This run uses the IHP SG13G2 PDK with a modified .lib file. The gates' delay, capacitance and power values were changed, so the results differ from those of the original IHP SG13G2. The other PDK files (.lef, .gds, wire RC) are unchanged.

===== src/rtl/uart_frame_parser_if.sv =====
// uart_frame_parser_if
// Groups the two streaming sides of the frame parser:
//   - receiver FIFO read side : fifo_empty, fifo_dout (in to parser), fifo_rd_en (out)
//   - payload stream side     : out_data, out_valid, out_last (out), out_ready (in)
// master : the parser (drives fifo_rd_en and the out_* stream)
// slave  : the environment (receiver FIFO and payload consumer)
interface uart_frame_parser_if;
    logic       fifo_empty;
    logic [7:0] fifo_dout;
    logic       fifo_rd_en;
    logic [7:0] out_data;
    logic       out_valid;
    logic       out_ready;
    logic       out_last;

    modport master (
        input  fifo_empty, fifo_dout, out_ready,
        output fifo_rd_en, out_data, out_valid, out_last
    );

    modport slave (
        output fifo_empty, fifo_dout, out_ready,
        input  fifo_rd_en, out_data, out_valid, out_last
    );
endinterface


===== src/rtl/uart_frame_parser.sv =====
// uart_frame_parser
// Drains the UART receiver FIFO, hunts for SYNC_BYTE, parses CMD/LEN, buffers
// up to MAX_LEN payload bytes, checks the 8-bit additive checksum and only then
// releases the payload on a valid/ready stream.
// Wire format: SYNC, CMD, LEN, LEN payload bytes, CHK = (CMD+LEN+payload) mod 256.
//
// Ports:
//   clk, srst            clock, synchronous active-high reset
//   bus (master)         fifo_empty/fifo_dout/fifo_rd_en and out_data/out_valid/out_ready/out_last
//   frame_cmd/frame_len  CMD/LEN of the last good frame
//   frame_done           one-cycle pulse once a good frame is fully delivered
//   err_pulse/err_code   one-cycle error pulse; 1 = bad checksum, 2 = LEN > MAX_LEN, 3 = timeout
//
// Build option: define UART_FRAME_TIMEOUT_EN to add the inter-byte timeout
// (TIMEOUT_CYCLES idle cycles inside a frame abort it with err_code 3).
module uart_frame_parser #(
    parameter logic [7:0]  SYNC_BYTE      = 8'hA5,
    parameter int          MAX_LEN        = 64,
    parameter logic [31:0] TIMEOUT_CYCLES = 32'd20000
) (
    input  logic                clk,
    input  logic                srst,
    uart_frame_parser_if.master bus,
    output logic [7:0]          frame_cmd,
    output logic [7:0]          frame_len,
    output logic                frame_done,
    output logic                err_pulse,
    output logic [1:0]          err_code
);
    localparam int         IW        = (MAX_LEN > 1) ? $clog2(MAX_LEN) : 1;
    localparam logic [7:0] MAX_LEN_B = 8'(MAX_LEN);

    if (MAX_LEN < 1 || MAX_LEN > 255) begin : g_bad_max_len
        $error("uart_frame_parser: MAX_LEN must be 1..255");
    end
    if (TIMEOUT_CYCLES == 32'd0) begin : g_bad_timeout
        $error("uart_frame_parser: TIMEOUT_CYCLES must be nonzero");
    end

    typedef enum logic [2:0] {
        S_HUNT, S_CMD, S_LEN, S_PAYLOAD, S_CHK, S_EMIT
    } state_t;

    state_t     state;
    logic       in_flight;   // a read was accepted last cycle; fifo_dout is valid now
    logic [7:0] cur_cmd;
    logic [7:0] cur_len;
    logic [7:0] cnt;         // payload write index, then emit read index
    logic [7:0] sum;
    logic [7:0] rx;
    logic [7:0] nxt;
    logic [7:0] pay_mem [0:MAX_LEN-1];

    assign rx  = bus.fifo_dout;
    assign nxt = cnt + 8'd1;

    // Combinational so a read can be issued the same cycle the FIFO goes
    // non-empty; the in-flight flag limits us to one outstanding byte.
    assign bus.fifo_rd_en = !srst && !bus.fifo_empty && !in_flight && (state != S_EMIT);

    // Payload buffer: plain RAM, no reset needed.
    always_ff @(posedge clk) begin
        if (state == S_PAYLOAD && in_flight)
            pay_mem[cnt[IW-1:0]] <= rx;
    end

`ifdef UART_FRAME_TIMEOUT_EN
    logic [31:0] tcnt;
`endif

    always_ff @(posedge clk) begin
        if (srst) begin
            state         <= S_HUNT;
            in_flight     <= 1'b0;
            cur_cmd       <= '0;
            cur_len       <= '0;
            cnt           <= '0;
            sum           <= '0;
            bus.out_data  <= '0;
            bus.out_valid <= 1'b0;
            bus.out_last  <= 1'b0;
            frame_cmd     <= '0;
            frame_len     <= '0;
            frame_done    <= 1'b0;
            err_pulse     <= 1'b0;
            err_code      <= '0;
`ifdef UART_FRAME_TIMEOUT_EN
            tcnt          <= '0;
`endif
        end else begin
            frame_done <= 1'b0;
            err_pulse  <= 1'b0;
            in_flight  <= bus.fifo_rd_en;

            case (state)
                S_HUNT: begin
                    if (in_flight && rx == SYNC_BYTE) begin
                        sum   <= '0;
                        state <= S_CMD;
                    end
                end
                S_CMD: begin
                    if (in_flight) begin
                        cur_cmd <= rx;
                        sum     <= sum + rx;
                        state   <= S_LEN;
                    end
                end
                S_LEN: begin
                    if (in_flight) begin
                        if (rx > MAX_LEN_B) begin
                            err_pulse <= 1'b1;
                            err_code  <= 2'd2;
                            state     <= S_HUNT;
                        end else begin
                            cur_len <= rx;
                            sum     <= sum + rx;
                            cnt     <= '0;
                            state   <= (rx == 8'd0) ? S_CHK : S_PAYLOAD;
                        end
                    end
                end
                S_PAYLOAD: begin
                    if (in_flight) begin
                        sum <= sum + rx;
                        if (cnt == cur_len - 8'd1)
                            state <= S_CHK;
                        else
                            cnt <= nxt;
                    end
                end
                S_CHK: begin
                    if (in_flight) begin
                        if (rx == sum) begin
                            frame_cmd <= cur_cmd;
                            frame_len <= cur_len;
                            if (cur_len == 8'd0) begin
                                frame_done <= 1'b1;
                                state      <= S_HUNT;
                            end else begin
                                // First beat is presented straight away.
                                cnt           <= '0;
                                bus.out_valid <= 1'b1;
                                bus.out_data  <= pay_mem[0];
                                bus.out_last  <= (cur_len == 8'd1);
                                state         <= S_EMIT;
                            end
                        end else begin
                            err_pulse <= 1'b1;
                            err_code  <= 2'd1;
                            state     <= S_HUNT;
                        end
                    end
                end
                S_EMIT: begin
                    if (bus.out_valid && bus.out_ready) begin
                        if (bus.out_last) begin
                            bus.out_valid <= 1'b0;
                            bus.out_last  <= 1'b0;
                            frame_done    <= 1'b1;
                            state         <= S_HUNT;
                        end else begin
                            cnt          <= nxt;
                            bus.out_data <= pay_mem[nxt[IW-1:0]];
                            bus.out_last <= (nxt == cur_len - 8'd1);
                        end
                    end
                end
                default: state <= S_HUNT;
            endcase

`ifdef UART_FRAME_TIMEOUT_EN
            // Only fires on a cycle with no byte arriving, so it never
            // competes with the state updates above.
            if (state == S_CMD || state == S_LEN || state == S_PAYLOAD || state == S_CHK) begin
                if (in_flight) begin
                    tcnt <= '0;
                end else if (tcnt == TIMEOUT_CYCLES - 32'd1) begin
                    tcnt      <= '0;
                    err_pulse <= 1'b1;
                    err_code  <= 2'd3;
                    state     <= S_HUNT;
                end else begin
                    tcnt <= tcnt + 32'd1;
                end
            end else begin
                tcnt <= '0;
            end
`endif
        end
    end
endmodule


===== src/flat_wrapper.sv =====
// flat-port wrapper written by rule: the top's interface ports become plain ports
module uart_frame_parser_flat 
#(
    parameter logic [7:0]  SYNC_BYTE      = 8'hA5,
    parameter int          MAX_LEN        = 64,
    parameter logic [31:0] TIMEOUT_CYCLES = 32'd20000
)
  (clk, srst, frame_cmd, frame_len, frame_done, err_pulse, err_code, bus_fifo_empty, bus_fifo_dout, bus_out_ready, bus_fifo_rd_en, bus_out_data, bus_out_valid, bus_out_last);
  uart_frame_parser_if bus_i ();
  input  logic clk;
  input  logic srst;
  output logic [7:0] frame_cmd;
  output logic [7:0] frame_len;
  output logic frame_done;
  output logic err_pulse;
  output logic [1:0] err_code;
  input wire logic [$bits(bus_i.fifo_empty)-1:0] bus_fifo_empty;
  input wire logic [$bits(bus_i.fifo_dout)-1:0] bus_fifo_dout;
  input wire logic [$bits(bus_i.out_ready)-1:0] bus_out_ready;
  output wire logic [$bits(bus_i.fifo_rd_en)-1:0] bus_fifo_rd_en;
  output wire logic [$bits(bus_i.out_data)-1:0] bus_out_data;
  output wire logic [$bits(bus_i.out_valid)-1:0] bus_out_valid;
  output wire logic [$bits(bus_i.out_last)-1:0] bus_out_last;
  assign bus_i.fifo_empty = bus_fifo_empty;
  assign bus_i.fifo_dout = bus_fifo_dout;
  assign bus_i.out_ready = bus_out_ready;
  assign bus_fifo_rd_en = bus_i.fifo_rd_en;
  assign bus_out_data = bus_i.out_data;
  assign bus_out_valid = bus_i.out_valid;
  assign bus_out_last = bus_i.out_last;
  uart_frame_parser #(.SYNC_BYTE(SYNC_BYTE), .MAX_LEN(MAX_LEN), .TIMEOUT_CYCLES(TIMEOUT_CYCLES)) u_core (.clk(clk), .srst(srst), .bus(bus_i), .frame_cmd(frame_cmd), .frame_len(frame_len), .frame_done(frame_done), .err_pulse(err_pulse), .err_code(err_code));
endmodule

===== config.mk =====
export PLATFORM = ihp-sg13g2
export DESIGN_NAME = uart_frame_parser_flat
export DESIGN_NICKNAME = d
export VERILOG_FILES = /design/src/rtl/uart_frame_parser_if.sv /design/src/rtl/uart_frame_parser.sv /design/src/flat_wrapper.sv
export SDC_FILE = /design/constraint.sdc
export NUM_CORES = 1
export LEC_CHECK = 0
export BUFFER_PORTS_ARGS = -buffer_cell sg13g2_buf_4
export CAP_MARGIN = 40
export CELL_PAD_IN_SITES_DETAIL_PLACEMENT = 2
export CELL_PAD_IN_SITES_GLOBAL_PLACEMENT = 2
export CORE_MARGIN = 35
export CORE_UTILIZATION = 51
export DETAILED_ROUTE_END_ITERATION = 10
export LIB_FILES = /design/modified/sg13g2_stdcell_typ_1p20V_25C.lib
export PLACE_DENSITY_LB_ADDON = 0.2
export SLEW_MARGIN = 20
export SYNTH_ARGS = -nofsm -noshare
export SYNTH_HDL_FRONTEND = slang
export SYNTH_SLANG_ARGS = --single-unit

===== constraint.sdc =====
create_clock -name clk -period 6.25 [get_ports clk]
set_input_delay 0.9375 -clock clk [delete_from_list [all_inputs] [get_ports clk]]
set_output_delay 0.9375 -clock clk [all_outputs]
set_load 0.02 [all_outputs]

===== ihp-sg13g2_excerpts/config.mk =====
# Some lines of ihp-sg13g2/config.mk
# A value set with ?= is a default, which the design's own settings replace.
export DONT_USE_CELLS += \
sg13g2_lgcp_1 \
sg13g2_sighold \
sg13g2_slgcp_1 \
sg13g2_dfrbp_2
export IO_PLACER_V ?= Metal2
export IO_PLACER_H ?= Metal3
export MIN_ROUTING_LAYER    ?= Metal2
export MAX_ROUTING_LAYER    ?= Metal5

===== ihp-sg13g2_excerpts/tech.lef =====
# Some lines of ihp-sg13g2/lef/sg13g2_tech.lef
LAYER Metal2
  TYPE ROUTING ;
  DIRECTION VERTICAL ;
  PITCH 0.48 ;
  WIDTH 0.20 ;
END Metal2
LAYER Metal3
  TYPE ROUTING ;
  DIRECTION HORIZONTAL ;
  PITCH 0.42 ;
  WIDTH 0.20 ;
END Metal3
LAYER Metal4
  TYPE ROUTING ;
  DIRECTION VERTICAL ;
  PITCH 0.48 ;
  WIDTH 0.20 ;
END Metal4
LAYER Metal5
  TYPE ROUTING ;
  DIRECTION HORIZONTAL ;
  PITCH 0.42 ;
  WIDTH 0.20 ;
END Metal5
# Some lines of ihp-sg13g2/lef/sg13g2_stdcell.lef
SITE CoreSite
  CLASS CORE ;
  SIZE 0.48 BY 3.78 ;
END CoreSite

===== ihp-sg13g2_excerpts/setRC.tcl =====
# Some lines of ihp-sg13g2/setRC.tcl
# Resistance in kohm and capacitance in pF, per um of wire. Final timing uses extracted values instead.
set_layer_rc -layer Metal2 -resistance 2.53519E-03 -capacitance 1.69121E-04
set_layer_rc -layer Metal3 -resistance 1.54329E-03 -capacitance 1.82832E-04
set_layer_rc -layer Metal4 -resistance 6.31424E-04 -capacitance 1.66454E-04
set_layer_rc -layer Metal5 -resistance 6.84051E-04 -capacitance 8.57431E-05
set_wire_rc -signal -resistance 2.07259E-03 -capacitance 1.73072E-04
set_wire_rc -clock -resistance 2.48603E-03 -capacitance 1.44812E-04

===== ihp-sg13g2_excerpts/modified/cells.lib =====
/* modified .lib (not the original values) */
/* An excerpt, not the whole library; the values are the modified ones that the flow read. It holds,
   for a selection of cell families, the type with the most total area after synthesis (run 1). Some
   cells of the worst setup path after synthesis (run 1) are included. Some of that path's arcs have
   their delay table, with only the index points near the path's slews and loads. The other tables
   are samples, cut to their first index points. Everything else is left out. */
/* /design/modified/sg13g2_stdcell_typ_1p20V_25C.lib (modified) */
library (sg13g2_stdcell_typ_1p20V_25C) {
  delay_model : table_lookup;
  capacitive_load_unit (1,pf);
  leakage_power_unit : "1pW";
  time_unit : "1ns";
  voltage_unit : "1V";
  nom_voltage : 1.2;
  power_lut_template (POWER_7x7ds1) {
    variable_1 : input_transition_time;
    variable_2 : total_output_net_capacitance;
  }
  lu_table_template (TIMING_DELAY_7x7ds1) {
    variable_1 : input_net_transition;
    variable_2 : total_output_net_capacitance;
  }
  power_lut_template (passive_POWER_7x1ds1) {
    variable_1 : input_transition_time;
  }
  cell (sg13g2_a21oi_1) {
    area : 9.072;
    cell_leakage_power : 104.174;
    pin (Y) {
      direction : "output";
      function : "!((A1*A2)+B1)";
      max_capacitance : 0.3;
      timing () {
        related_pin : "A1";
        timing_sense : negative_unate;
        timing_type : combinational;
        cell_rise (TIMING_DELAY_7x7ds1) {
          index_1 ("0.0186, 0.0966, 0.174");
          index_2 ("0.001, 0.0234");
          values ( \
            "0.0539467, 0.205508", \
            "0.083545, 0.242836", \
            "0.0997471, 0.27422" \
          );
        }
      }
    }
    pin (A1) {
      direction : "input";
      capacitance : 0.00262211;
      rise_capacitance : 0.00259775;
      fall_capacitance : 0.00264647;
    }
    pin (A2) {
      direction : "input";
      capacitance : 0.00265306;
      rise_capacitance : 0.00269336;
      fall_capacitance : 0.00261275;
    }
    pin (B1) {
      direction : "input";
      capacitance : 0.00250411;
      rise_capacitance : 0.00256546;
      fall_capacitance : 0.00244278;
    }
  }
  cell (sg13g2_and2_1) {
    area : 9.072;
    cell_leakage_power : 151.371;
    pin (X) {
      direction : "output";
      function : "(A*B)";
      max_capacitance : 0.3;
      timing () {
        related_pin : "A";
        timing_sense : positive_unate;
        timing_type : combinational;
        cell_rise (TIMING_DELAY_7x7ds1) {
          index_1 ("0.0186, 0.0966");
          index_2 ("0.001, 0.0234, 0.039");
          values ( \
            "0.0901646, 0.183712, 0.243148", \
            "0.133943, 0.228813, 0.288146" \
          );
        }
      }
    }
    pin (A) {
      direction : "input";
      capacitance : 0.0022883;
      rise_capacitance : 0.00228993;
      fall_capacitance : 0.00228667;
    }
    pin (B) {
      direction : "input";
      capacitance : 0.00228251;
      rise_capacitance : 0.00233055;
      fall_capacitance : 0.00223447;
    }
  }
  cell (sg13g2_buf_1) {
    area : 7.2576;
    cell_leakage_power : 120.246;
    pin (X) {
      direction : "output";
      function : "A";
      max_capacitance : 0.3;
      timing () {
        related_pin : "A";
        timing_sense : positive_unate;
        timing_type : combinational;
        cell_fall (TIMING_DELAY_7x7ds1) {
          index_1 ("0.0186, 0.0966, 0.174");
          index_2 ("0.001, 0.0234, 0.039");
          values ( \
            "0.0658729, 0.134864, 0.178468", \
            "0.106852, 0.17767, 0.221356", \
            "0.131776, 0.20433, 0.248152" \
          );
        }
      }
      internal_power () {
        related_pin : "A";
        rise_power (POWER_7x7ds1) {
          index_1 ("0.0186, 0.0966, 0.174");
          index_2 ("0.001, 0.0234");
          values ( \
            "0.00428582, 0.00459332", \
            "0.00408229, 0.00433433", \
            "0.00411078, 0.00429568" \
          );
        }
      }
    }
    pin (A) {
      direction : "input";
      capacitance : 0.00199178;
      rise_capacitance : 0.0020176;
      fall_capacitance : 0.00196596;
    }
  }
  cell (sg13g2_buf_8) {
    area : 23.5872;
    pin (X) {
      direction : "output";
      function : "A";
      max_capacitance : 2.4;
      timing () {
        related_pin : "A";
        timing_sense : positive_unate;
        timing_type : combinational;
        cell_fall (TIMING_DELAY_7x7ds1) {
          index_1 ("0.0186, 0.0966");
          index_2 ("0.001, 0.1872");
          values ( \
            "0.078801, 0.16073", \
            "0.125247, 0.208689" \
          );
        }
      }
    }
    pin (A) {
      direction : "input";
      capacitance : 0.00753789;
      rise_capacitance : 0.00766379;
      fall_capacitance : 0.00741199;
    }
  }
  cell (sg13g2_dfrbpq_1) {
    area : 48.9888;
    cell_leakage_power : 566.673;
    pin (Q) {
      direction : "output";
      function : "IQ";
      max_capacitance : 0.3;
      timing () {
        related_pin : "CLK";
        timing_sense : non_unate;
        timing_type : rising_edge;
        cell_rise (TIMING_DELAY_7x7ds1) {
          index_1 ("0.0186, 0.0966, 0.174");
          index_2 ("0.001, 0.0234, 0.039");
          values ( \
            "0.164128, 0.232634, 0.278116", \
            "0.203577, 0.272687, 0.318291", \
            "0.23053, 0.299513, 0.345105" \
          );
        }
      }
    }
    pin (CLK) {
      direction : "input";
      capacitance : 0.00276968;
      rise_capacitance : 0.00296935;
      fall_capacitance : 0.00253673;
      internal_power () {
        rise_power (passive_POWER_7x1ds1) {
          index_1 ("0.0186, 0.0966, 0.174");
          values ( \
            "0.00961072, 0.00927463, 0.0092976" \
          );
        }
      }
    }
    pin (D) {
      direction : "input";
      capacitance : 0.00141962;
      rise_capacitance : 0.00140953;
      fall_capacitance : 0.00142972;
    }
    pin (RESET_B) {
      direction : "input";
      capacitance : 0.00508666;
      rise_capacitance : 0.00509659;
      fall_capacitance : 0.00507838;
    }
    ff (IQ,IQN) {
      clear : "RESET_B'";
      clocked_on : "CLK";
      next_state : "D";
    }
  }
  cell (sg13g2_inv_1) {
    area : 5.4432;
    cell_leakage_power : 41.5821;
    pin (Y) {
      direction : "output";
      function : "!(A)";
      max_capacitance : 0.3;
      timing () {
        related_pin : "A";
        timing_sense : negative_unate;
        timing_type : combinational;
        cell_rise (TIMING_DELAY_7x7ds1) {
          index_1 ("0.0186, 0.0966, 0.174");
          index_2 ("0.001, 0.0234, 0.039");
          values ( \
            "0.0183026, 0.0755582, 0.114042", \
            "0.0354517, 0.113367, 0.153384", \
            "0.0440188, 0.143317, 0.188001" \
          );
        }
      }
    }
    pin (A) {
      direction : "input";
      capacitance : 0.00263805;
      rise_capacitance : 0.00268566;
      fall_capacitance : 0.00259045;
    }
  }
  cell (sg13g2_mux2_1) {
    area : 18.144;
    cell_leakage_power : 248.802;
    pin (X) {
      direction : "output";
      function : "(!S*A0)+(S*A1)";
      max_capacitance : 0.3;
      timing () {
        related_pin : "A0";
        timing_sense : positive_unate;
        timing_type : combinational;
        cell_rise (TIMING_DELAY_7x7ds1) {
          index_1 ("0.0186, 0.0966");
          index_2 ("0.001, 0.0234");
          values ( \
            "0.0824283, 0.156109", \
            "0.119481, 0.193509" \
          );
        }
      }
      internal_power () {
        related_pin : "S";
        rise_power (POWER_7x7ds1) {
          index_1 ("0.0186, 0.0966, 0.174");
          index_2 ("0.001, 0.0234, 0.039");
          values ( \
            "0.00771525, 0.00803876, 0.00806214", \
            "0.00763762, 0.00794472, 0.00799436", \
            "0.0076111, 0.00785802, 0.00791038" \
          );
        }
      }
    }
    pin (A0) {
      direction : "input";
      capacitance : 0.00258591;
      rise_capacitance : 0.0026254;
      fall_capacitance : 0.00254641;
    }
    pin (A1) {
      direction : "input";
      capacitance : 0.00268269;
      rise_capacitance : 0.00272202;
      fall_capacitance : 0.00264336;
    }
    pin (S) {
      direction : "input";
      capacitance : 0.00469679;
      rise_capacitance : 0.00473983;
      fall_capacitance : 0.00465375;
    }
  }
  cell (sg13g2_nand2_1) {
    area : 7.2576;
    cell_leakage_power : 64.9965;
    pin (Y) {
      direction : "output";
      function : "!(A*B)";
      max_capacitance : 0.3;
      timing () {
        related_pin : "A";
        timing_sense : negative_unate;
        timing_type : combinational;
        cell_rise (TIMING_DELAY_7x7ds1) {
          index_1 ("0.0186, 0.0966, 0.174");
          index_2 ("0.001, 0.0234, 0.039");
          values ( \
            "0.0263529, 0.100758, 0.150911", \
            "0.0506985, 0.150235, 0.202178", \
            "0.062848, 0.189437, 0.247583" \
          );
        }
      }
    }
    pin (A) {
      direction : "input";
      capacitance : 0.00265506;
      rise_capacitance : 0.00269343;
      fall_capacitance : 0.00261668;
    }
    pin (B) {
      direction : "input";
      capacitance : 0.00273987;
      rise_capacitance : 0.00284835;
      fall_capacitance : 0.00263138;
    }
  }
  cell (sg13g2_nor2_1) {
    area : 7.2576;
    cell_leakage_power : 58.0465;
    pin (Y) {
      direction : "output";
      function : "!(A+B)";
      max_capacitance : 0.3;
    }
    pin (A) {
      direction : "input";
      capacitance : 0.0026758;
      rise_capacitance : 0.00265072;
      fall_capacitance : 0.00270088;
    }
    pin (B) {
      direction : "input";
      capacitance : 0.00256877;
      rise_capacitance : 0.00263364;
      fall_capacitance : 0.0025039;
    }
  }
  cell (sg13g2_nor4_1) {
    area : 10.8864;
    pin (Y) {
      direction : "output";
      function : "!(A+B+C+D)";
      max_capacitance : 0.3;
      timing () {
        related_pin : "B";
        timing_sense : negative_unate;
        timing_type : combinational;
        cell_rise (TIMING_DELAY_7x7ds1) {
          index_1 ("0.0186, 0.0966, 0.174");
          index_2 ("0.001, 0.0234, 0.039");
          values ( \
            "0.172008, 0.585615, 0.86964", \
            "0.210854, 0.626366, 0.911319", \
            "0.236832, 0.658922, 0.944472" \
          );
        }
      }
    }
    pin (A) {
      direction : "input";
      capacitance : 0.00262834;
      rise_capacitance : 0.00259811;
      fall_capacitance : 0.00265856;
    }
    pin (B) {
      direction : "input";
      capacitance : 0.00264264;
      rise_capacitance : 0.00263461;
      fall_capacitance : 0.00265067;
    }
    pin (C) {
      direction : "input";
      capacitance : 0.00261565;
      rise_capacitance : 0.00262783;
      fall_capacitance : 0.00260346;
    }
    pin (D) {
      direction : "input";
      capacitance : 0.00249268;
      rise_capacitance : 0.00257352;
      fall_capacitance : 0.00241184;
    }
  }
  cell (sg13g2_o21ai_1) {
    area : 9.072;
    cell_leakage_power : 119.042;
    pin (Y) {
      direction : "output";
      function : "!((A1+A2)*B1)";
      max_capacitance : 0.3;
      timing () {
        related_pin : "A1";
        timing_sense : negative_unate;
        timing_type : combinational;
        cell_rise (TIMING_DELAY_7x7ds1) {
          index_1 ("0.0186, 0.0966, 0.174");
          index_2 ("0.001, 0.0234");
          values ( \
            "0.0741941, 0.248226", \
            "0.105837, 0.284196", \
            "0.126411, 0.314979" \
          );
        }
      }
    }
    pin (A1) {
      direction : "input";
      capacitance : 0.00296696;
      rise_capacitance : 0.00304848;
      fall_capacitance : 0.00288545;
    }
    pin (A2) {
      direction : "input";
      capacitance : 0.00293973;
      rise_capacitance : 0.00310424;
      fall_capacitance : 0.00277522;
    }
    pin (B1) {
      direction : "input";
      capacitance : 0.00282447;
      rise_capacitance : 0.00290367;
      fall_capacitance : 0.00274528;
    }
  }
  cell (sg13g2_or2_1) {
    area : 9.072;
    cell_leakage_power : 129.831;
    pin (X) {
      direction : "output";
      function : "(A+B)";
      max_capacitance : 0.3;
      timing () {
        related_pin : "A";
        timing_sense : positive_unate;
        timing_type : combinational;
        cell_rise (TIMING_DELAY_7x7ds1) {
          index_1 ("0.0186, 0.0966");
          index_2 ("0.001, 0.0234");
          values ( \
            "0.074404, 0.16149", \
            "0.12346, 0.211237" \
          );
        }
      }
    }
    pin (A) {
      direction : "input";
      capacitance : 0.00192563;
      rise_capacitance : 0.00191825;
      fall_capacitance : 0.00193299;
    }
    pin (B) {
      direction : "input";
      capacitance : 0.00179175;
      rise_capacitance : 0.00183219;
      fall_capacitance : 0.00175131;
    }
  }
  cell (sg13g2_tiehi) {
    area : 7.2576;
    cell_leakage_power : 70.8406;
    pin (L_HI) {
      direction : "output";
      function : "1";
    }
  }
  cell (sg13g2_xnor2_1) {
    area : 14.5152;
    cell_leakage_power : 148.023;
    pin (Y) {
      direction : "output";
      function : "!(A^B)";
      max_capacitance : 0.3;
      timing () {
        related_pin : "A";
        timing_sense : non_unate;
        timing_type : combinational;
        cell_rise (TIMING_DELAY_7x7ds1) {
          index_1 ("0.0186, 0.0966, 0.174");
          index_2 ("0.001, 0.0234");
          values ( \
            "0.0848579, 0.290807", \
            "0.127823, 0.340989", \
            "0.154514, 0.384333" \
          );
        }
      }
    }
    pin (A) {
      direction : "input";
      capacitance : 0.00460987;
      rise_capacitance : 0.00463708;
      fall_capacitance : 0.00458265;
    }
    pin (B) {
      direction : "input";
      capacitance : 0.00417241;
      rise_capacitance : 0.00418988;
      fall_capacitance : 0.00415495;
    }
  }
}

The following results are with the modified .lib, not the original.
=== Cells and area after synthesis (run 1), for the excerpt's cell types ===
{| class="wikitable"
|+ Cells by type
! cell type !! number !! area (sq um)
|-
| dfrbpq_1 || 578 || 28,315.5
|-
| mux2_1 || 522 || 9,471.2
|-
| buf_1 || 153 || 1,110.4
|-
| nand2_1 || 149 || 1,081.4
|-
| a21oi_1 || 58 || 526.2
|-
| o21ai_1 || 40 || 362.9
|-
| xnor2_1 || 24 || 348.4
|-
| nor2_1 || 40 || 290.3
|-
| buf_8 || 12 || 283.0
|-
| and2_1 || 31 || 281.2
|-
| or2_1 || 15 || 136.1
|-
| inv_1 || 15 || 81.6
|-
| nor4_1 || 7 || 76.2
|-
| tiehi || 1 || 7.3
|-
| other types (27) || 518 || 9,459.6
|-
| total || 2,163 || 51,831.2
|}

=== Cell delays on the worst setup path before layout (run 1) ===
No wires, ideal clock.

* Kind: input-to-output
* Input arrival: 0.9375 ns

{| class="wikitable"
|+ Arcs
! cell type !! timing arc !! transitions !! input transition (ns) !! fanout !! load capacitance (pF) !! cell delay (ns) !! arrival at the output (ns)
|-
| buf_8 || A->X || fall->fall || 0.0000 || 10 || 0.0285 || 0.0798 || 1.0173
|-
| buf_1 || A->X || fall->fall || 0.0320 || 10 || 0.0254 || 0.1477 || 1.1650
|-
| nor4_1 || B->Y || fall->rise || 0.1072 || 1 || 0.0200 || 0.5676 || 1.7326
|}

* Arrival: 1.7326 ns
* Required time: 5.3125 ns
* Slack: 3.5799 ns

The following results are with the modified .lib, not the original.
==> results of run 1 <==
==> worst paths after layout <==
kind,depth (start not counted),slack (ns),endpoint,startpoint
hold reg to reg,2,0.32,u_core.frame_cmd[5]$_SDFFE_PP0P_,u_core.cur_cmd[5]$_SDFFE_PP0P_
setup reg to reg,14,2.02,u_core.bus.out_data[3]$_SDFFE_PP0P_,u_core.cnt[1]$_SDFFE_PP0P_
setup / recovery,14,2.02,u_core.bus.out_data[3]$_SDFFE_PP0P_,u_core.cnt[1]$_SDFFE_PP0P_
hold / removal,2,0.32,u_core.frame_cmd[5]$_SDFFE_PP0P_,u_core.cur_cmd[5]$_SDFFE_PP0P_
==> metrics by stage <==
stage | setup WS (ns) | hold slack [ns] | instances | utilization, %
after global routing | 1.79 | 0.336 | 2809 | 59.9
after detailed placement | 2.13 | 0.312 | 2711 | 55.4
after floorplan | 3.58 | 0.295 | 2740 | -
after global placement | 2.29 | 0.305 | 2711 | 55.4
final | 2.02 | 0.318 | 2809 | 59.9
after CTS | 2.06 | 0.320 | 2809 | 59.9
==> registers in the layout, summed over array words and instances (netlist names) <==
signal,flops
u_core.bus.out_valid,1
u_core.frame_done,1
u_core.cur_len,8
u_core.frame_cmd,8
u_core.bus.out_data,8
u_core.pay_mem,512
u_core.frame_len,8
u_core.in_flight,1
u_core.err_code,2
u_core.state,3
u_core.bus.out_last,1
u_core.cnt,8
u_core.err_pulse,1
u_core.cur_cmd,8
u_core.sum,8
==> tightest hold or removal path, stage by stage (launching register included) <==
cell and delay, ns:
dfrbpq_1 0.18, nand2_1 0.04, a21oi_1 0.06
==> area by class of cell <==
| type | instances | area, um2 | share of cell area (%) |
|---|---|---|---|
| multi-input cells | 1295 | 20700 | 34.6 |
| inverters | 17 | 99.8 | 0.167 |
| clock buffers | 98 | 4450 | 7.43 |
| flip-flops and latches | 578 | 28300 | 47.3 |
| tie cells | 578 | 4190 | 7.01 |
| repair buffers | 243 | 2070 | 3.46 |
==> metal layers <==
layer	vias up	track usage (%)
Metal1	9007	-
Metal5	-	0
Metal4	6	0.173
Metal2	8909	25.0
Metal3	269	15.2
==> cells in the mapped netlist (25+ instances only) <==
library cell / count / share of area, %
nand2b_1: 50 / 0.88
buf_2: 77 / 1.3
nor2b_1: 31 / 0.54
nor3_1: 30 / 0.53
a21oi_1: 58 / 1.0
nand3_1: 31 / 0.54
buf_4: 25 / 0.70
buf_1: 153 / 2.1
mux2_1: 522 / 18
mux4_1: 137 / 10
nand2_1: 149 / 2.1
o21ai_1: 40 / 0.70
and2_1: 31 / 0.54
nor2_1: 40 / 0.56
dfrbpq_1: 578 / 55
==> report_power, final <==
| group | switching [W] | internal (W) |
|---|---|---|
| sequential | 0.0000633 | 0.00442 |
| clock | 0.00111 | 0.00170 |
| combinational | 0.000197 | 0.000124 |
| total | 0.00137 | 0.00624 |
==> cells by family after synthesis <==
kind of cell | synth area share (%)
mux | 28.4
buf+inv | 5.37
compound gates | 3.08
xor+xnor | 0.924
other cells | 0.0140
flops | 54.6
simple gates | 7.60
==> metrics.txt, run 1 <==
initial antenna violation count 0; Metal3 Routed Length 48.7 mm; syn avg cell area ~24 um2; routed len/inst approximately 40 um; IO Count 43; CTS root buffer buf_16; vias in the first global route 20.2k; initial DRC count ~840; clock buffer depth 3; minimum clock period 4.23 ns; fillers 5,262; Yosys cell types between 40 and 50; RSZ-0062 raised after global routing false; Site Rows slightly above 80; die area ~150,000 um2; ys flop type dfrbpq_1; clock buffers created by TritonCTS 90; Period Utilization, post-route between 60% and 70%; # Post-CTS Setup Buffers 0; Synth warnings 1; crit-path cells buf_1 > buf_1 > buf_1 > buf_1 > buf_1 > buf_1 > buf_1 > buf_1 > mux4_1 > mux4_1 > nand2b_1 > nand4_1 > and2_1 > a221oi_1; CP peak stage delay around 0.43 ns; Post-Syn Area 51,800 um2; worst-margin pin slew roughly 1.2 ns; most frequent cells in the layout dfrbpq_1, tiehi, mux2_1; Hold Path Class reg -> reg; CTS hold repair buffers 0; Worst Path Max Fanout 8; register area share after synthesis ~55%; most used cell, CP buf_1; Resized cells post-CTS 0; max_cap viols 0; Post-Layout Inst Area between 50,000 and 60,000 um2; clk sinks roughly 580; family with the most delay on the worst path buffers and inverters; Skew-Pair Late Insertion Delay between 0.4 and 0.5 ns; Final GP Congestion roughly 0.49; Cell Area, Placed roughly 55,000 um2; gr ovfl total 0; CTS tree done; share of cells above drive strength 1 ~5.7%; FF+latch count, synth 578; DR vias 18.2k; Core Area between 90,000 and 100,000 um2; DIE WIDTH between 300 and 400 um; wirelength, routed 115 mm; Die Span Y slightly below 400 um; crit path capture type flop; Worst setup SP type flop; post-DR vias/cell 6.48; post-route ant nets 0; endpoints failing setup 0; DRC violations left 0; all-layer global routing usage under 10%; max-fanout violation count 1; setup_tns 0 ns; largest net degree at the start of global routing 17; Req. time, crit path 6.52 ns; Worst Path Buf+Inv 8; drt pass-1 iters 4; P per Cell Area ~130 nW/um2; highest ir drop seen on vdd 2.75 mV; Nets 2,815; Worst-path clk slew around 0.03 ns; Mapped Cells 2,163; DP HPWL roughly 84 mm; Max-slew headroom 51.7%; first-pass GRT wire length 169 mm; wire length on Metal4 between 2 and 3 mm; PortBufs 42; Lkg Pwr around 3400 nW; area grow syn2layout 15.5%; Starting Density between 50% and 60%; total power 0.00762 W; Worst Clk Skew roughly 0.013 ns; TAP cells 0; status finished, violations left; failing checks max-fanout violations; wl on Metal2 roughly 64 mm; fmax around 240 MHz; top sig layer Metal5; H-tree depth 4; Diodes inserted 0; Slowest-stage cell, CP buf_1; critical setup path kind reg -> reg; Hold Vio Cnt, Final 0; Worst Path Arrival between 4 and 5 ns; Final Max Tran Viols 0
No activity file was read; power rests on OpenSTA's default activity.
==> inputs of run 2 (changes only) <==
- ABC_AREA: unset -> 1
- CORE_UTILIZATION: 51 -> 42
- clock period: 6.25 -> 4.1 ns (I/O delays scaled with it)
The following results are with the modified .lib, not the original.
==> metrics.txt, run 2 <==
FF-to-FF setup slack 0.76 ns (-1.27 ns); Diodes inserted 0 (unchanged); Worst Clk Skew 0.00883 ns (-0.00390 ns); Synth area leader dfrbpq_1; worst-margin pin slew 0.706 ns (-0.505 ns); Worst Path Arrival 3.62 ns (-0.88 ns); wire length on Metal4 2.84 mm (+10%); Worst setup SP type flop; RSZ-0062 raised after global routing false; Worst Path Max Fanout 8 (unchanged); area grow syn2layout 15.4%; Max-slew headroom 71.8% (+20 points); largest net degree at the start of global routing 17 (unchanged); first-pass GRT wire length 200 mm (+18%); Mapped Cells 3,295 (+52%); Final Max Tran Viols 0 (unchanged); Multi-input gate area 18,800 um2 (-9.2%); register area share after synthesis 54.5% (-0.15 points); DIE WIDTH 422 um (+8.5%); crit-path cells nand2_2 > inv_4 > buf_1 > buf_1 > buf_1 > buf_1 > buf_1 > buf_1 > nand2_1 > nand4_1 > a21oi_1 > o21ai_1 > nand3_1 > nand3_1 > nand3_1 > a21oi_1; clock buffers created by TritonCTS 90 (unchanged); Period Utilization, post-route 81.5% (+14 points); CP peak stage delay 0.31 ns (-0.12 ns); fmax 299 MHz (+26%); CTS root buffer buf_16; Worst-path clk slew 0.03 ns (about the same); DRC violations left 0 (unchanged); IO Count 43 (unchanged); Resized cells post-CTS 0 (unchanged); Metal3 Routed Length 58.0 mm (+19%); max reg flops 512 (unchanged); family with the most delay on the worst path buffers and inverters; commonest non-fill, non-tap cell in the layout nand2_1; Hold Path Class reg -> reg; vias in the first global route 26.1k (+29%); most used cell, CP buf_1; clk sinks 578 (unchanged); share of cells above drive strength 1 5.25% (-0.48 points); Yosys cell types 33 (-20%); PortBufs 42 (unchanged); total power 0.0110 W (+45%); Lkg Pwr 4920 nW (+45%); CTS tree done; max-fanout violation count 1 (unchanged); setup_tns 0 ns (unchanged); Yosys top cell area share 54.5% (-0.15 points); highest ir drop seen on vdd 9.75 mV (+250%); ys flop type dfrbpq_1; Final GP Congestion 0.476 (-2.3%); all-layer global routing usage 9.58% (-0.28 points); Worst Path Buf+Inv 7 (-1); minimum clock period 3.34 ns (-0.884 ns); routed len/inst 32.9 um (-20%); crit path capture type flop; top post-synthesis cells by count nand2_1, o21ai_1, dfrbpq_1; Nets 4,046 (+44%); status finished, violations left; wl on Metal2 71.8 mm (+13%); TAP cells 0 (unchanged); drt pass-1 iters 5 (+1); register area 28,300 um2 (unchanged); Site Rows 92 (+11%); critical setup path kind reg -> reg; initial antenna violation count 0 (unchanged); FF+latch count, synth 578 (unchanged); P per Cell Area 184 nW/um2 (+45%); max_cap viols 0 (unchanged); clock buffer depth 3 (unchanged); Die Span Y 422 um (+8.5%); top-count cell post-synth nand2_1; Starting Density 42.5% (-9.3 points); failing checks max-fanout violations; most frequent cells in the layout nand2_1, o21ai_1, dfrbpq_1, tiehi, buf_1; post-DR vias/cell 5.99 (-7.5%); Hold Vio Cnt, Final 0 (unchanged); Synth warnings 1 (unchanged); Core Area 122,000 um2 (+22%); H-tree depth 4 (unchanged); Req. time, crit path 4.38 ns (-2.14 ns); CTS hold repair buffers 0 (unchanged); Skew-Pair Late Insertion Delay 0.43 ns (about the same); gr ovfl total 0 (unchanged); DP HPWL 101 mm (+20%); # Post-CTS Setup Buffers 0 (unchanged); main area contributors after synthesis dfrbpq_1, nand2_1, o21ai_1, buf_4, a21oi_1; initial DRC count 1,199 (+42%); DR vias 24.2k (+33%); endpoints failing setup 0 (unchanged); die area 178,000 um2 (+18%); Slowest-stage cell, CP buf_1; Post-Syn Area 52,000 um2 (+0.27%); post-route ant nets 0 (unchanged); syn avg cell area 15.8 um2 (-34%); wirelength, routed 133 mm (+16%); fillers 7,828 (+49%)
[run 2: changes by cell type in the layout (fill, tap and decap cells not counted), moves of 65 or more]
cell,change
nand2_1,+962
mux4_1,-137
mux2_1,-522
o21ai_1,+600
buf_1,+144
nand4_1,+65
inv_1,+138
[run 2: cell type report]
cell class | count | share of cell area [%]
Multi-Input combinational cell | 2217 | 31.4
Inverter | 178 | 1.73
Clock buffer | 98 | 7.41
Tie cell | 578 | 7.00
Sequential cell | 578 | 47.2
Timing Repair Buffer | 391 | 5.25
[run 2: worst paths after layout]
check / to / cells past startpoint / from
worst max register to register: u_core.bus.out_data[1]$_SDFFE_PP0P_ / 16 / u_core.cnt[0]$_SDFFE_PP0P_
worst min-delay path: u_core.frame_len[7]$_SDFFE_PP0P_ / 2 / u_core.frame_len[7]$_SDFFE_PP0P_
worst min register to register: u_core.frame_len[7]$_SDFFE_PP0P_ / 2 / u_core.frame_len[7]$_SDFFE_PP0P_
worst max-delay path: u_core.bus.out_data[1]$_SDFFE_PP0P_ / 16 / u_core.cnt[0]$_SDFFE_PP0P_
[run 2: per-layer routing]
layer | vias up | GRT usage, % | part of all wire [%]
Metal1 | 12200 | - | -
Metal2 | 11600 | 23.7 | 54
Metal3 | 375 | 15.3 | 44
Metal4 | 10 | 0.125 | 2.1
Metal5 | - | 0 | 0.095
[run 2: tightest hold or removal path: cells and delay by family (launching register included)]
family / cells / cell delay (ns)
buffers and inverters: 1 / 0.03
flip-flops: 1 / 0.19
AO/OA/AOI/OAI: 1 / 0.05
[run 2: cell families after synthesis]
logic type	count (synthesis)	share of synthesized area [%]
compound gates	817	14.9
simple gates	1382	20.8
flops	578	54.5
buf+inv	499	9.31
xor+xnor	18	0.503
other cells	1	0.0140
[run 2: per-stage QoR]
step	utilization (%)	std cells	area (um2)	hold WS [ns]	setup slack (ns)
after global placement	45.4	3942	55500	0.288	1.12
after CTS	49.1	4040	60000	0.286	0.773
after floorplan	-	3872	56200	0.286	2.05
after detailed placement	45.4	3942	55500	0.297	0.853
final	49.1	4040	60000	0.305	0.756
after global routing	49.1	4040	60000	0.279	0.455
[run 2: power by group]
part | switching, W | internal, W | total [W]
Sequential | 0.0000541 | 0.00609 | 0.00614
Clock | 0.00173 | 0.00260 | 0.00433
Combinational | 0.000418 | 0.000143 | 0.000561
Total | 0.00220 | 0.00883 | 0.0110
==> inputs of run 3 (changes only) <==
- CORE_UTILIZATION: 42 -> 38
- clock period: 4.1 -> 3 ns (I/O delays scaled with it)
The following results are with the modified .lib, not the original.
==> metrics.txt, run 3 (synthesis results as in run 2) <==
CTS tree done; share of cells above drive strength 1 5.50% (+0.26 points); DR vias 23.8k (-1.6%); clk sinks 578 (unchanged); clock buffer depth 3 (unchanged); Max-slew headroom 76.8% (+4.9 points); Skew-Pair Late Insertion Delay 0.43 ns (about the same); PortBufs 42 (unchanged); reg2reg path depth 14 (-2); CP peak stage delay 0.40 ns (+0.09 ns); Die Span Y 440 um (+4.3%); failing checks max-fanout violations; Diodes inserted 0 (unchanged); vias in the first global route 25.9k (-0.62%); most frequent cells in the layout nand2_1, o21ai_1, dfrbpq_1, tiehi, buf_1; gr ovfl total 0 (unchanged); crit-path cells nand2_2 > inv_4 > nand2_2 > nor2_2 > inv_2 > nand2_1 > buf_1 > buf_1 > a21oi_1 > o21ai_1 > nand3_1 > nand3_1 > nand3_1 > a21oi_1; Hold Vio Cnt, Final 0 (unchanged); Worst-path clk slew 0.03 ns (about the same); wirelength, routed 133 mm (+0.49%); crit path capture type flop; register area 28,300 um2 (unchanged); drt pass-1 iters 4 (-1); Clock power frac 39.2% (about the same); Worst Clk Skew 0.0132 ns (+0.00435 ns); Worst Path Max Fanout 8 (unchanged); Final Max Tran Viols 0 (unchanged); RSZ-0062 raised after global routing false; switching part of the total 19.9% (-0.10 points); worst reg2reg path startpoint u_core.cnt[0]$_SDFFE_PP0P_; max_cap viols 0 (unchanged); total power 0.0151 W (+36%); routed len/inst 32.9 um (+0.20%); DP HPWL 103 mm (+2.1%); status finished, violations left; post-DR vias/cell 5.88 (-1.8%); area grow syn2layout 15.7%; DRC violations left 0 (unchanged); Period Utilization, post-route 91.8% (+10 points); Nets 4,058 (+0.30%); Worst Path Arrival 3.04 ns (-0.58 ns); Worst Hold Path Cells 2 (unchanged); Internal Power 0.0121 W (+37%); most used cell, CP nand3_1; clock buffers created by TritonCTS 90 (unchanged); DIE WIDTH 440 um (+4.3%); Comb pwr share 5.1% (about the same); first-pass GRT wire length 200 mm (-0.17%); Finished Layout Cells 4,052 (+0.30%); setup_tns 0 ns (unchanged); Sw Pwr 0.00299 W (+36%); WHS Endpoint u_core.err_code[1]$_SDFFE_PP0P_; WHS 0.200 ns (-0.105 ns); FF-to-FF setup slack 0.25 ns (-0.51 ns); critical setup path kind reg -> reg; fillers 8,900 (+14%); worst-margin pin slew 0.582 ns (-0.124 ns); Final GP Congestion 0.482 (+1.3%); highest ir drop seen on vdd 6.19 mV (-36%); fmax 363 MHz (+21%); r2r endpoint u_core.bus.out_data[6]$_SDFFE_PP0P_; die area 193,000 um2 (+8.7%); Seq pwr share 55.7% (about the same); initial antenna violation count 0 (unchanged); Slowest-stage cell, CP buf_1; max reg flops 512 (unchanged); Worst setup SP type flop; commonest non-fill, non-tap cell in the layout nand2_1; post-route ant nets 0 (unchanged); H-tree depth 4 (unchanged); placed cell count 3,954 (+0.30%); Starting Density 38.4% (-4.2 points); Core Area 136,000 um2 (+11%); CTS root buffer buf_16; Hold Path Class in -> reg; endpoints failing setup 0 (unchanged); all-layer global routing usage 8.77% (-0.82 points); Site Rows 97 (+5.4%); Hold Path Origin srst; TAP cells 0 (unchanged); P per Cell Area 250 nW/um2 (+36%); max-fanout violation count 1 (unchanged); largest net degree at the start of global routing 17 (unchanged); initial DRC count 1,072 (-11%); Multi-input gate area 18,800 um2 (about the same); Lkg Pwr 5910 nW (+20%); IO Count 43 (unchanged); Req. time, crit path 3.28 ns (-1.10 ns); minimum clock period 2.75 ns (-0.589 ns)
run 3: cell count changes in the layout (fill, tap and decap cells not counted), sizes merged:
cell / before / now
buf: 489 / 501
run 3: how the worst max path moves through the flow:
stage,start,to,slack [ns]
floorplan,bus_fifo_dout[7],u_core.bus.out_data[3]$_SDFFE_PP0P_,1.11
global placement,u_core.cnt[1]$_SDFFE_PP0P_,u_core.bus.out_data[3]$_SDFFE_PP0P_,0.20
detailed placement,u_core.cnt[1]$_SDFFE_PP0P_,u_core.bus.out_data[3]$_SDFFE_PP0P_,0.16
CTS,u_core.cnt[1]$_SDFFE_PP0P_,u_core.bus.out_data[3]$_SDFFE_PP0P_,0.18
global route,u_core.cnt[0]$_SDFFE_PP0P_,u_core.bus.out_data[3]$_SDFFE_PP0P_,0.02
finish,u_core.cnt[0]$_SDFFE_PP0P_,u_core.bus.out_data[6]$_SDFFE_PP0P_,0.25
run 3: power by group through the flow:
stage	logic (W)	clock network, W	registers (W)
detailed placement	0.000758	0	0.00847
global placement	0.000738	0	0.00846
CTS	0.000763	0.00597	0.00839
floorplan	0.000524	0	0.00844
global route	0.000874	0.00626	0.00839
finish	0.000772	0.00591	0.00838
run 3: final cells by class:
type	instances	share of cell area, %
sequential	578	47.1
multi-input combinational	2217	31.3
clock buffer	98	7.39
tie	578	6.98
timing repair buffer	403	5.53
inverter	178	1.73
run 3: layer usage:
layer | wire length (um) | up-vias | share of wire (%) | GRT usage (%)
Metal5 | 47 | - | 0.035 | 0
Metal4 | 1820 | 3 | 1.4 | 0.0996
Metal1 | - | 12200 | - | -
Metal2 | 71600 | 11300 | 54 | 21.2
Metal3 | 60000 | 256 | 45 | 14.4
run 3: repair_timing:
action,in CTS,in global routing
setup endpoints to repair,0,6
endpoints found under the hold margin,0,0
hold buffers,0,0
resized for setup,0,2
setup buffers,0,0
run 3: worst max-delay path: cells and delay by family, from the launching register on:
kind                   cells  cell delay [ns]
flip-flops                 1             0.27
buffers and inverters      4             0.88
AO/OA/AOI/OAI              3             0.28
AND/OR/NAND/NOR            7             1.18
run 3: per-stage QoR:
step	instance area (um2)	utilization [%]	setup slack, ns
final	60100	44.4	0.245
after global routing	60100	44.4	0.0209
after CTS	60100	44.4	0.178
after detailed placement	55700	41.1	0.163
after global placement	55700	41.1	0.201
after floorplan	56200	-	1.11
